**src/rtl/hex_display_ctrl.sv**
```systemverilog
// hex_display_ctrl: multi-digit seven-segment hex display controller.
// A captured hex value is decoded to active-low segment patterns. The live
// controls lamp test, per-digit blink and leading-zero blanking sit on top
// of that decode.
// Ports:
//   clk        sole clock, rising edge
//   reset      synchronous active-high reset
//   value      4*DIGITS hex nibbles, nibble i -> digit i (digit 0 rightmost)
//   load       capture strobe for value
//   blank_lz   leading-zero suppression enable (live)
//   blink_en   per-digit blink enable (live)
//   lamp_test  force all segments on (live)
//   HEX        7*DIGITS active-low segments, digit i at [7i+6:7i], g..a
//   loaded     high once a value has been captured since reset
module hex_display_ctrl #(
   parameter int DIGITS     = 6,
   parameter int BLINK_HALF = 25000000
) (
   input  logic                  clk,
   input  logic                  reset,
   input  logic [4*DIGITS-1:0]   value,
   input  logic                  load,
   input  logic                  blank_lz,
   input  logic [DIGITS-1:0]     blink_en,
   input  logic                  lamp_test,
   output logic [7*DIGITS-1:0]   HEX,
   output logic                  loaded
);

   localparam int CW = $clog2(BLINK_HALF);
   localparam logic [CW-1:0] CNT_LAST = CW'(BLINK_HALF - 1);
   localparam logic [6:0] SEG_BLANK = 7'b1111111;

   logic [4*DIGITS-1:0] value_q, value_d;
   logic                loaded_q, loaded_d;
   logic [CW-1:0]       cnt_q, cnt_d;
   logic                ph_q, ph_d;

   function automatic logic [6:0] glyph(input logic [3:0] n);
      case (n)
         4'h0: glyph = 7'b1000000;
         4'h1: glyph = 7'b1111001;
         4'h2: glyph = 7'b0100100;
         4'h3: glyph = 7'b0110000;
         4'h4: glyph = 7'b0011001;
         4'h5: glyph = 7'b0010010;
         4'h6: glyph = 7'b0000010;
         4'h7: glyph = 7'b1111000;
         4'h8: glyph = 7'b0000000;
         4'h9: glyph = 7'b0010000;
         4'hA: glyph = 7'b0001000;
         4'hB: glyph = 7'b0000011;
         4'hC: glyph = 7'b0100111;
         4'hD: glyph = 7'b0100001;
         4'hE: glyph = 7'b0000110;
         default: glyph = 7'b0001110;
      endcase
   endfunction

   // Next state. The blink counter runs free so that toggling blink_en
   // never disturbs the phase.
   always_comb begin
      value_d  = value_q;
      loaded_d = loaded_q;
      cnt_d    = cnt_q + 1'b1;
      ph_d     = ph_q;
      if (load) begin
         value_d  = value;
         loaded_d = 1'b1;
      end
      if (cnt_q == CNT_LAST) begin
         cnt_d = '0;
         ph_d  = ~ph_q;
      end
   end

   always_ff @(posedge clk) begin
      if (reset) begin
         value_q  <= '0;
         loaded_q <= 1'b0;
         cnt_q    <= '0;
         ph_q     <= 1'b0;
      end else begin
         value_q  <= value_d;
         loaded_q <= loaded_d;
         cnt_q    <= cnt_d;
         ph_q     <= ph_d;
      end
   end

   // Output decode. Walk from the most significant digit down so that
   // all_zero means "this nibble and every nibble above it are zero".
   logic       all_zero;
   logic [6:0] seg;

   always_comb begin
      HEX      = '1;
      all_zero = 1'b1;
      seg      = SEG_BLANK;
      for (int i = DIGITS - 1; i >= 0; i--) begin
         all_zero = all_zero & (value_q[4*i +: 4] == 4'h0);
         if (lamp_test)
            seg = 7'b0000000;
         else if (!loaded_q)
            seg = SEG_BLANK;
         else if (blink_en[i] && ph_q)
            seg = SEG_BLANK;
         else if (blank_lz && (i != 0) && all_zero)
            seg = SEG_BLANK;
         else
            seg = glyph(value_q[4*i +: 4]);
         HEX[7*i +: 7] = seg;
      end
   end

   assign loaded = loaded_q;

endmodule

```
**config.mk**
```make
export PLATFORM = asap7
export DESIGN_NAME = hex_display_ctrl
export DESIGN_NICKNAME = d
export VERILOG_FILES = /design/src/rtl/hex_display_ctrl.sv
export SDC_FILE = /design/constraint.sdc
export NUM_CORES = 1
export LEC_CHECK = 0
export BUFFER_PORTS_ARGS = -buffer_cell BUFx2_ASAP7_75t_R
export CELL_PAD_IN_SITES_DETAIL_PLACEMENT = 1
export CELL_PAD_IN_SITES_GLOBAL_PLACEMENT = 1
export CORE_MARGIN = 1.2
export CORE_UTILIZATION = 41
export CORNER = TC
export CTS_CLUSTER_DIAMETER = 10
export DETAILED_ROUTE_END_ITERATION = 8
export PLACE_DENSITY_LB_ADDON = 0.15
export SYNTH_ARGS = -nofsm -noshare
export SYNTH_HDL_FRONTEND = slang
export SYNTH_SLANG_ARGS = --single-unit
```
**constraint.sdc**
```tcl
# times in ps, capacitances in fF
create_clock -name clk -period 290 [get_ports clk]
set_input_delay 58 -clock clk [delete_from_list [all_inputs] [get_ports clk]]
set_output_delay 58 -clock clk [all_outputs]
set_load 2 [all_outputs]
```
==> impl_metrics.csv, run 1 <==
group,metric,value,unit
outcome,status,"finished with violations",
outcome,violations,"setup timing",
worst_hold_path,hold_path.class,"primary input to flop",
setup_path,crit_path_end_kind,"primary output",
logic_synthesis,synth_warnings,1,
logic_synthesis,syn_area_per_cell,0.131,um^2
cts,clockBufferDepth,2,
drt,vias_per_cell,6.64,
timing,slew_headroom,0.756,
timing,fin_worst_skew,3.99,ps
logic_synthesis,netlist_area,66.8,um^2
floorplanning,die-area,230,um^2
setup_path,r2r_slack,9,ps
cts,root_buffer,"BUFx4",
drt,post_drt_wl_per_cell,1.90,um
cells_and_area,final_util,0.531,
logic_synthesis,yosysUniqueCellTypes,32,
cts,clock_latency,65,ps
global_routing,grt_overflow,0,
power_and_ir_drop,total_power,0.842,mW
timing,setup_viol,42,
cells_and_area,stdcell_area,83.7,um^2
drt,vias,4952,
timing,max_slew.worst_pin.slew,78.2,ps
job,drv_cap,0,
timing,rsz0062_at_grt,"true",
setup_path,required,232,ps
floorplanning,core,158,um^2
cts,cts_tree,"built",
drt,drtAntennaViolNets,0,
setup_path,worstPathArrival,319,ps
timing,layout_min_cycle_time,377,ps
placed_design,dpl_cell_area,79.7,um^2
cells_and_area,areaGrowthSynthToFinish,25.4,%
worst_hold_path,holdPathStages,3,
logic_synthesis,synth_fp_nets,545,
cells_and_area,num_antenna_cells,0,
floorplanning,die_width,15.2,um
drt,drc_errors,0,
timing,finalHoldViolations,0,
drt,first_pass_iters,4,
floorplanning,ios,78,
cts,path_clk_slew,27,ps
cts,numCtsBuffers,9,
drt,wl_m3,711,um
worst_hold_path,hold_start,"reset",
drt,wl_m2,561,um
drt,wl,1420,um
cells_and_area,finalNetCount,684,
placed_design,port_buffers,77,
global_routing,grt_max_degree,19,
cts,clock-sinks,93,
timing,max_freq,2650,MHz
timing,fin_crit_sh,1.30,
timing,finalSetupTns,-2453,ps
timing,slew_violations,0,
worst_hold_path,hold_end,"loaded",
setup_path,rr_endpoint,"cnt_q[16]",
timing,final.setup.worst_slack,-87.4,ps
drt,drtIter0Drc,88,
power_and_ir_drop,p_leak,79.9,nW
logic_synthesis,yosysSeqAreaShare,0.406,
setup_path,criticalPathCategory,"flop to primary output",
drt,m4_length,100,um
setup_path,worst_setup_path_start_kind,"flop",
timing,fin_hold_ws,36.9,ps
setup_path,r2r_start,"cnt_q[3]",
floorplanning,row_count,46,
global_routing,grtUsageTotal,0.0771,
cts,h-tree-depth,3,
logic_synthesis,syn_inst,510,
logic_synthesis,ys_ff_latch,93,
global_routing,grt_pass1_vias,5042,
setup_path,r2r_cells,5,
setup_path,path_max_fanout,7,
placed_design,post-dp-hpwl,1130,um
power_and_ir_drop,powerDensity,10100,mW/mm^2
placed_design,place_congestion,0.516,
cells_and_area,layout-drive-gt1-share,0.442,
floorplanning,start_util,0.424,
power_and_ir_drop,ir_worst_vdd,0.00322,V
floorplanning,die_y,15.2,um
global_routing,grt_pass1_wl,2320,um
[synthesized netlist by cell type, drive strengths merged]
library cell / count / area [um^2]
DFFHQN: 93 / 27.1
AO21: 64 / 5.60
AOI21: 45 / 5.25
NAND2: 39 / 3.41
INV: 32 / 1.55
AND3: 30 / 2.64
AND2: 29 / 2.54
BUF: 29 / 2.35
OR2: 29 / 2.65
NOR2: 19 / 1.66
OR3: 16 / 1.40
OA21: 14 / 1.43
OA211: 9 / 1.05
AND4: 8 / 0.816
AO32: 8 / 0.933
OAI21: 7 / 0.816
MAJ: 6 / 0.787
XNOR2: 6 / 0.962
XOR2: 6 / 0.962
OR4: 5 / 0.510
AO22: 4 / 0.525
AND5: 3 / 0.350
AOI211: 3 / 0.525
AOI221: 2 / 0.408
OR5: 2 / 0.233
AO221: 1 / 0.146
AO222: 1 / 0.175
[through the flow]
step           setup slack [ps]  instances
2_1_floorplan             -28.3        510
3_3_place_gp              -51.8        721
3_5_place_dp              -53.9        721
4_1_cts                    -102        741
5_1_grt                    -103        746
6_report                  -87.4        746
[cells in the final DEF, fill, tap and decap left out, types with 14 or more instances in the layout]
master    count
AND3x1       28
AOI21x1      45
NOR2x1       19
DFFHQNx1     93
OR2x2        25
NAND2x1      39
INVx1        21
OR3x1        15
OA21x2       14
AND2x2       29
BUFx2        35
BUFx6f       16
BUFx3       106
AO21x1       64
[what timing repair did]
item	4_1_cts	5_1_grt
pin swaps	25	12
endpoints found under the setup margin	43	42
setup buffers	4	5
hold buffers	0	0
gates resized for setup	44	5
[worst max-delay path by stage]
| stage | depth (start not counted) | startpoint | slack (ps) | end |
|---|---|---|---|---|
| floorplan | 5 | blank_lz | -28 | HEX[10] |
| finish | 7 | value_q[23] | -87 | HEX[10] |
| detailed placement | 7 | blank_lz | -54 | HEX[14] |
| global placement | 7 | blank_lz | -52 | HEX[14] |
| global route | 7 | value_q[23] | -103 | HEX[10] |
| CTS | 7 | value_q[23] | -102 | HEX[9] |
[report_power, final]
| group | internal, mW | total (mW) | switching [mW] |
|---|---|---|---|
| Clock | 0.119 | 0.244 | 0.125 |
| Combinational | 0.0946 | 0.181 | 0.0860 |
| Sequential | 0.406 | 0.418 | 0.0116 |
[critical path, stage by stage, from the launching register on]
cell and delay (ps):
DFFHQNx1 59, AND5x2 45, AND3x4 29, AND5x2 34
AOI221x1 21, BUFx6f 29, AOI21x1 14, BUFx3 22
[kinds of logic after synthesis]
logic type                 Yosys count  share of synthesized area
xor gates and xnor gates            12                     0.0288
adders and majority gates            6                     0.0118
DFF                                 93                      0.406
buffers and inverters               61                     0.0583
and+or+nand+nor                    180                      0.243
AOI/OAI and AO/OA                  158                      0.252
[metal layers]
metal | track usage | up-vias | part of all wire
M7 | 0 | - | 0
M3 | 0.161 | 180 | 0.50
M1 | - | 2042 | -
M4 | 0.0249 | 48 | 0.071
M6 | 0 | 0 | 0
M5 | 0.0247 | 0 | 0.030
M2 | 0.163 | 2682 | 0.40
[area by class of cell]
class | count | area [um^2]
flip-flops and latches | 93 | 27.1
clock buffers | 15 | 1.88
inverters | 32 | 1.56
multi-input cells | 356 | 36.3
repair buffers | 157 | 14.2
fillers | 1127 | 73.9
well taps | 92 | 2.68
clock inverters | 1 | 0.0729
No activity file was read; power rests on OpenSTA's default activity.
==> run 2, diff against run 1 <==
--- a/config.mk
+++ b/config.mk
@@ -9,7 +9,7 @@
 export CELL_PAD_IN_SITES_DETAIL_PLACEMENT = 1
 export CELL_PAD_IN_SITES_GLOBAL_PLACEMENT = 1
 export CORE_MARGIN = 1.2
-export CORE_UTILIZATION = 41
+export CORE_UTILIZATION = 45
 export CORNER = TC
 export CTS_CLUSTER_DIAMETER = 10
 export DETAILED_ROUTE_END_ITERATION = 8
==> constraint.sdc (replaced) <==
# times in ps, capacitances in fF
create_clock -name clk -period 420 [get_ports clk]
set_input_delay 84 -clock clk [delete_from_list [all_inputs] [get_ports clk]]
set_output_delay 84 -clock clk [all_outputs]
set_load 2 [all_outputs]
==> run 2 against run 1 <==
Against the previous run:
- the flow still finishes with violations (setup timing)
- hold slack gained 16 ps
- clock power decreased by 28%
- sequential cell count unchanged
- first-iteration DRC count increased by 19%
- combinational power shrank 42%
- via count fell by 4.6%
- clock skew is 1.2 ps higher
- setup slack better by 85 ps
- cell area is 9.2% lower
- highest routed layer unchanged
==> impl_metrics.csv, run 2 (synthesis results as in run 1) <==
group,metric,value,unit
outcome,status,"finished with violations",
outcome,violations,"setup timing",
setup_path,worst_setup_path_start_kind,"flop",
setup_path,criticalPathCategory,"flop to primary output",
cells_and_area,final_cell_mix,"DFFHQNx1 (93), AO21x1 (64), BUFx2 (63), AOI21x1 (45), NAND2x1 (39)",
power_and_ir_drop,combPwrFrac,0.184,
cts,path_clk_slew,29,ps
setup_path,critPathMaxStageDelay,57,ps
cells_and_area,areaGrowthSynthToFinish,13.8,%
drt,vias,4724,
global_routing,grtUsageTotal,0.0780,
timing,fin_worst_skew,5.17,ps
global_routing,grt_max_degree,34,
drt,vias_per_cell,7.02,
floorplanning,start_util,0.465,
global_routing,grt_overflow,0,
floorplanning,die-area,213,um^2
setup_path,cp.buffers_inverters,2,
timing,fin_hold_ws,52.5,ps
cells_and_area,fin_cells,673,
global_routing,grtUsagem4,0.0240,
setup_path,r2r_cells,5,
global_routing,m2_usage,0.171,
cts,clockBufferDepth,2,
floorplanning,ios,78,
power_and_ir_drop,power.switching,0.154,mW
drt,post_drt_wl_per_cell,1.97,um
worst_hold_path,holdPathStages,1,
global_routing,busiest_layer,"M2",
placed_design,place_congestion,0.543,
drt,drtAntennaViolNets,0,
cts,numCtsBuffers,9,
timing,rsz0062_at_grt,"true",
timing,finalHoldViolations,0,
timing,slew_headroom,0.549,
cells_and_area,final_common_cell,"DFFHQNx1",
cells_and_area,num_antenna_cells,0,
power_and_ir_drop,total_power,0.570,mW
drt,wl,1330,um
worst_hold_path,hold_end,"cnt_q[22]",
power_and_ir_drop,p_leak,66.2,nW
global_routing,grt_pass1_wl,2180,um
drt,first_pass_iters,3,
worst_hold_path,hold_start,"cnt_q[22]",
setup_path,crit_path_end_kind,"primary output",
cts,clock_latency,66,ps
setup_path,r2r_slack,82,ps
placed_design,pre_cts_slack,14.6,ps
placed_design,post-dp-hpwl,1010,um
drt,drtIter0Drc,105,
placed_design,port_buffers,77,
floorplanning,die_width,14.6,um
cts,clock-sinks,93,
power_and_ir_drop,powerDensity,7500,mW/mm^2
power_and_ir_drop,switching_share,0.269,
cells_and_area,final_util,0.529,
setup_path,crit_family,"simple AND/OR/NAND/NOR gates",
power_and_ir_drop,p_int,0.417,mW
cells_and_area,finalNetCount,615,
setup_path,crit_chain,"AND5x1 > AND3x1 > AND5x1 > AOI221x1 > BUFx3 > AOI21x1 > BUFx3",
timing,fin_crit_sh,1.01,
timing,final.setup.worst_slack,-2.69,ps
setup_path,critPathSlowestCell,"DFFHQNx1",
timing,max_freq,2370,MHz
timing,setup_viol,6,
cts,cts_tree,"built",
setup_path,required,336,ps
floorplanning,die_y,14.6,um
drt,drc_errors,0,
placed_design,dp.cells,652,
timing,slew_violations,0,
cts,root_buffer,"BUFx4",
setup_path,r2r_start,"cnt_q[0]",
cts,h-tree-depth,3,
power_and_ir_drop,ir_worst_vdd,0.00186,V
cts,ctsHoldBuffers,0,
cells_and_area,n_fill_cell,1009,
global_routing,grt_pass1_vias,4678,
timing,layout_min_cycle_time,423,ps
setup_path,path_max_fanout,7,
cells_and_area,layout-drive-gt1-share,0.368,
worst_hold_path,hold_path.class,"flop to flop",
job,drv_cap,0,
floorplanning,row_count,44,
timing,max_slew.worst_pin.slew,144,ps
floorplanning,core,144,um^2
power_and_ir_drop,seq_power_share,0.507,
setup_path,worstPathArrival,339,ps
setup_path,rr_endpoint,"cnt_q[16]",
global_routing,grt_util_m3,0.152,
power_and_ir_drop,clockPowerShare,0.309,
-- run 2: worst max-delay path by stage --
stage,start,end,slack [ps],cells past startpoint
after detailed placement,blank_lz,HEX[13],15,8
after global routing,value_q[22],HEX[11],-17,7
after global placement,blank_lz,HEX[10],17,8
after floorplan,blank_lz,HEX[10],41,5
final,value_q[23],HEX[13],-3,7
after CTS,value_q[20],HEX[11],-3,7
-- run 2: power groups by stage --
stage / sequential (mW) / combinational (mW) / clock [mW]
CTS: 0.289 / 0.105 / 0.178
global route: 0.290 / 0.111 / 0.186
detailed placement: 0.300 / 0.103 / 0
global placement: 0.300 / 0.102 / 0
floorplan: 0.299 / 0.0798 / 0
finish: 0.289 / 0.105 / 0.176
-- run 2: repair_timing --
item | CTS | global route
hold endpoints to repair | 0 | 0
pin swaps | 6 | 12
setup buffers | 2 | 3
resized for setup | 11 | 3
cloned | 0 | 0
endpoints found under the setup margin | 14 | 14
-- run 2: per-stage QoR --
step                      area [um^2]  setup TNS [ps]
after CTS                        75.7           -14.9
after global placement           73.3               0
after detailed placement         73.3               0
after floorplan                  66.8               0
after global routing             76.0            -133
final                            76.0           -9.80
-- run 2: cell type report --
class | instances | area [um^2] | area share
inverter | 32 | 1.55 | 0.0203
clock inverter | 4 | 0.292 | 0.00384
multi-input combinational | 356 | 35.8 | 0.471
tap | 88 | 2.57 | 0.0338
timing repair buffer | 88 | 6.95 | 0.0915
clock buffer | 12 | 1.76 | 0.0232
sequential | 93 | 27.1 | 0.357
-- run 2: routing by layer --
layer	vias up	routed length, um
M5	0	70
M6	0	0
M7	-	0
M3	195	626
M4	59	84
M2	2566	544
M1	1904	-
-- run 2: worst reg2reg max path: cells and delay by family (launching register included) --
kind             cells  stage delay [ps]
DFF                  1               72
and+or+nand+nor      5              254
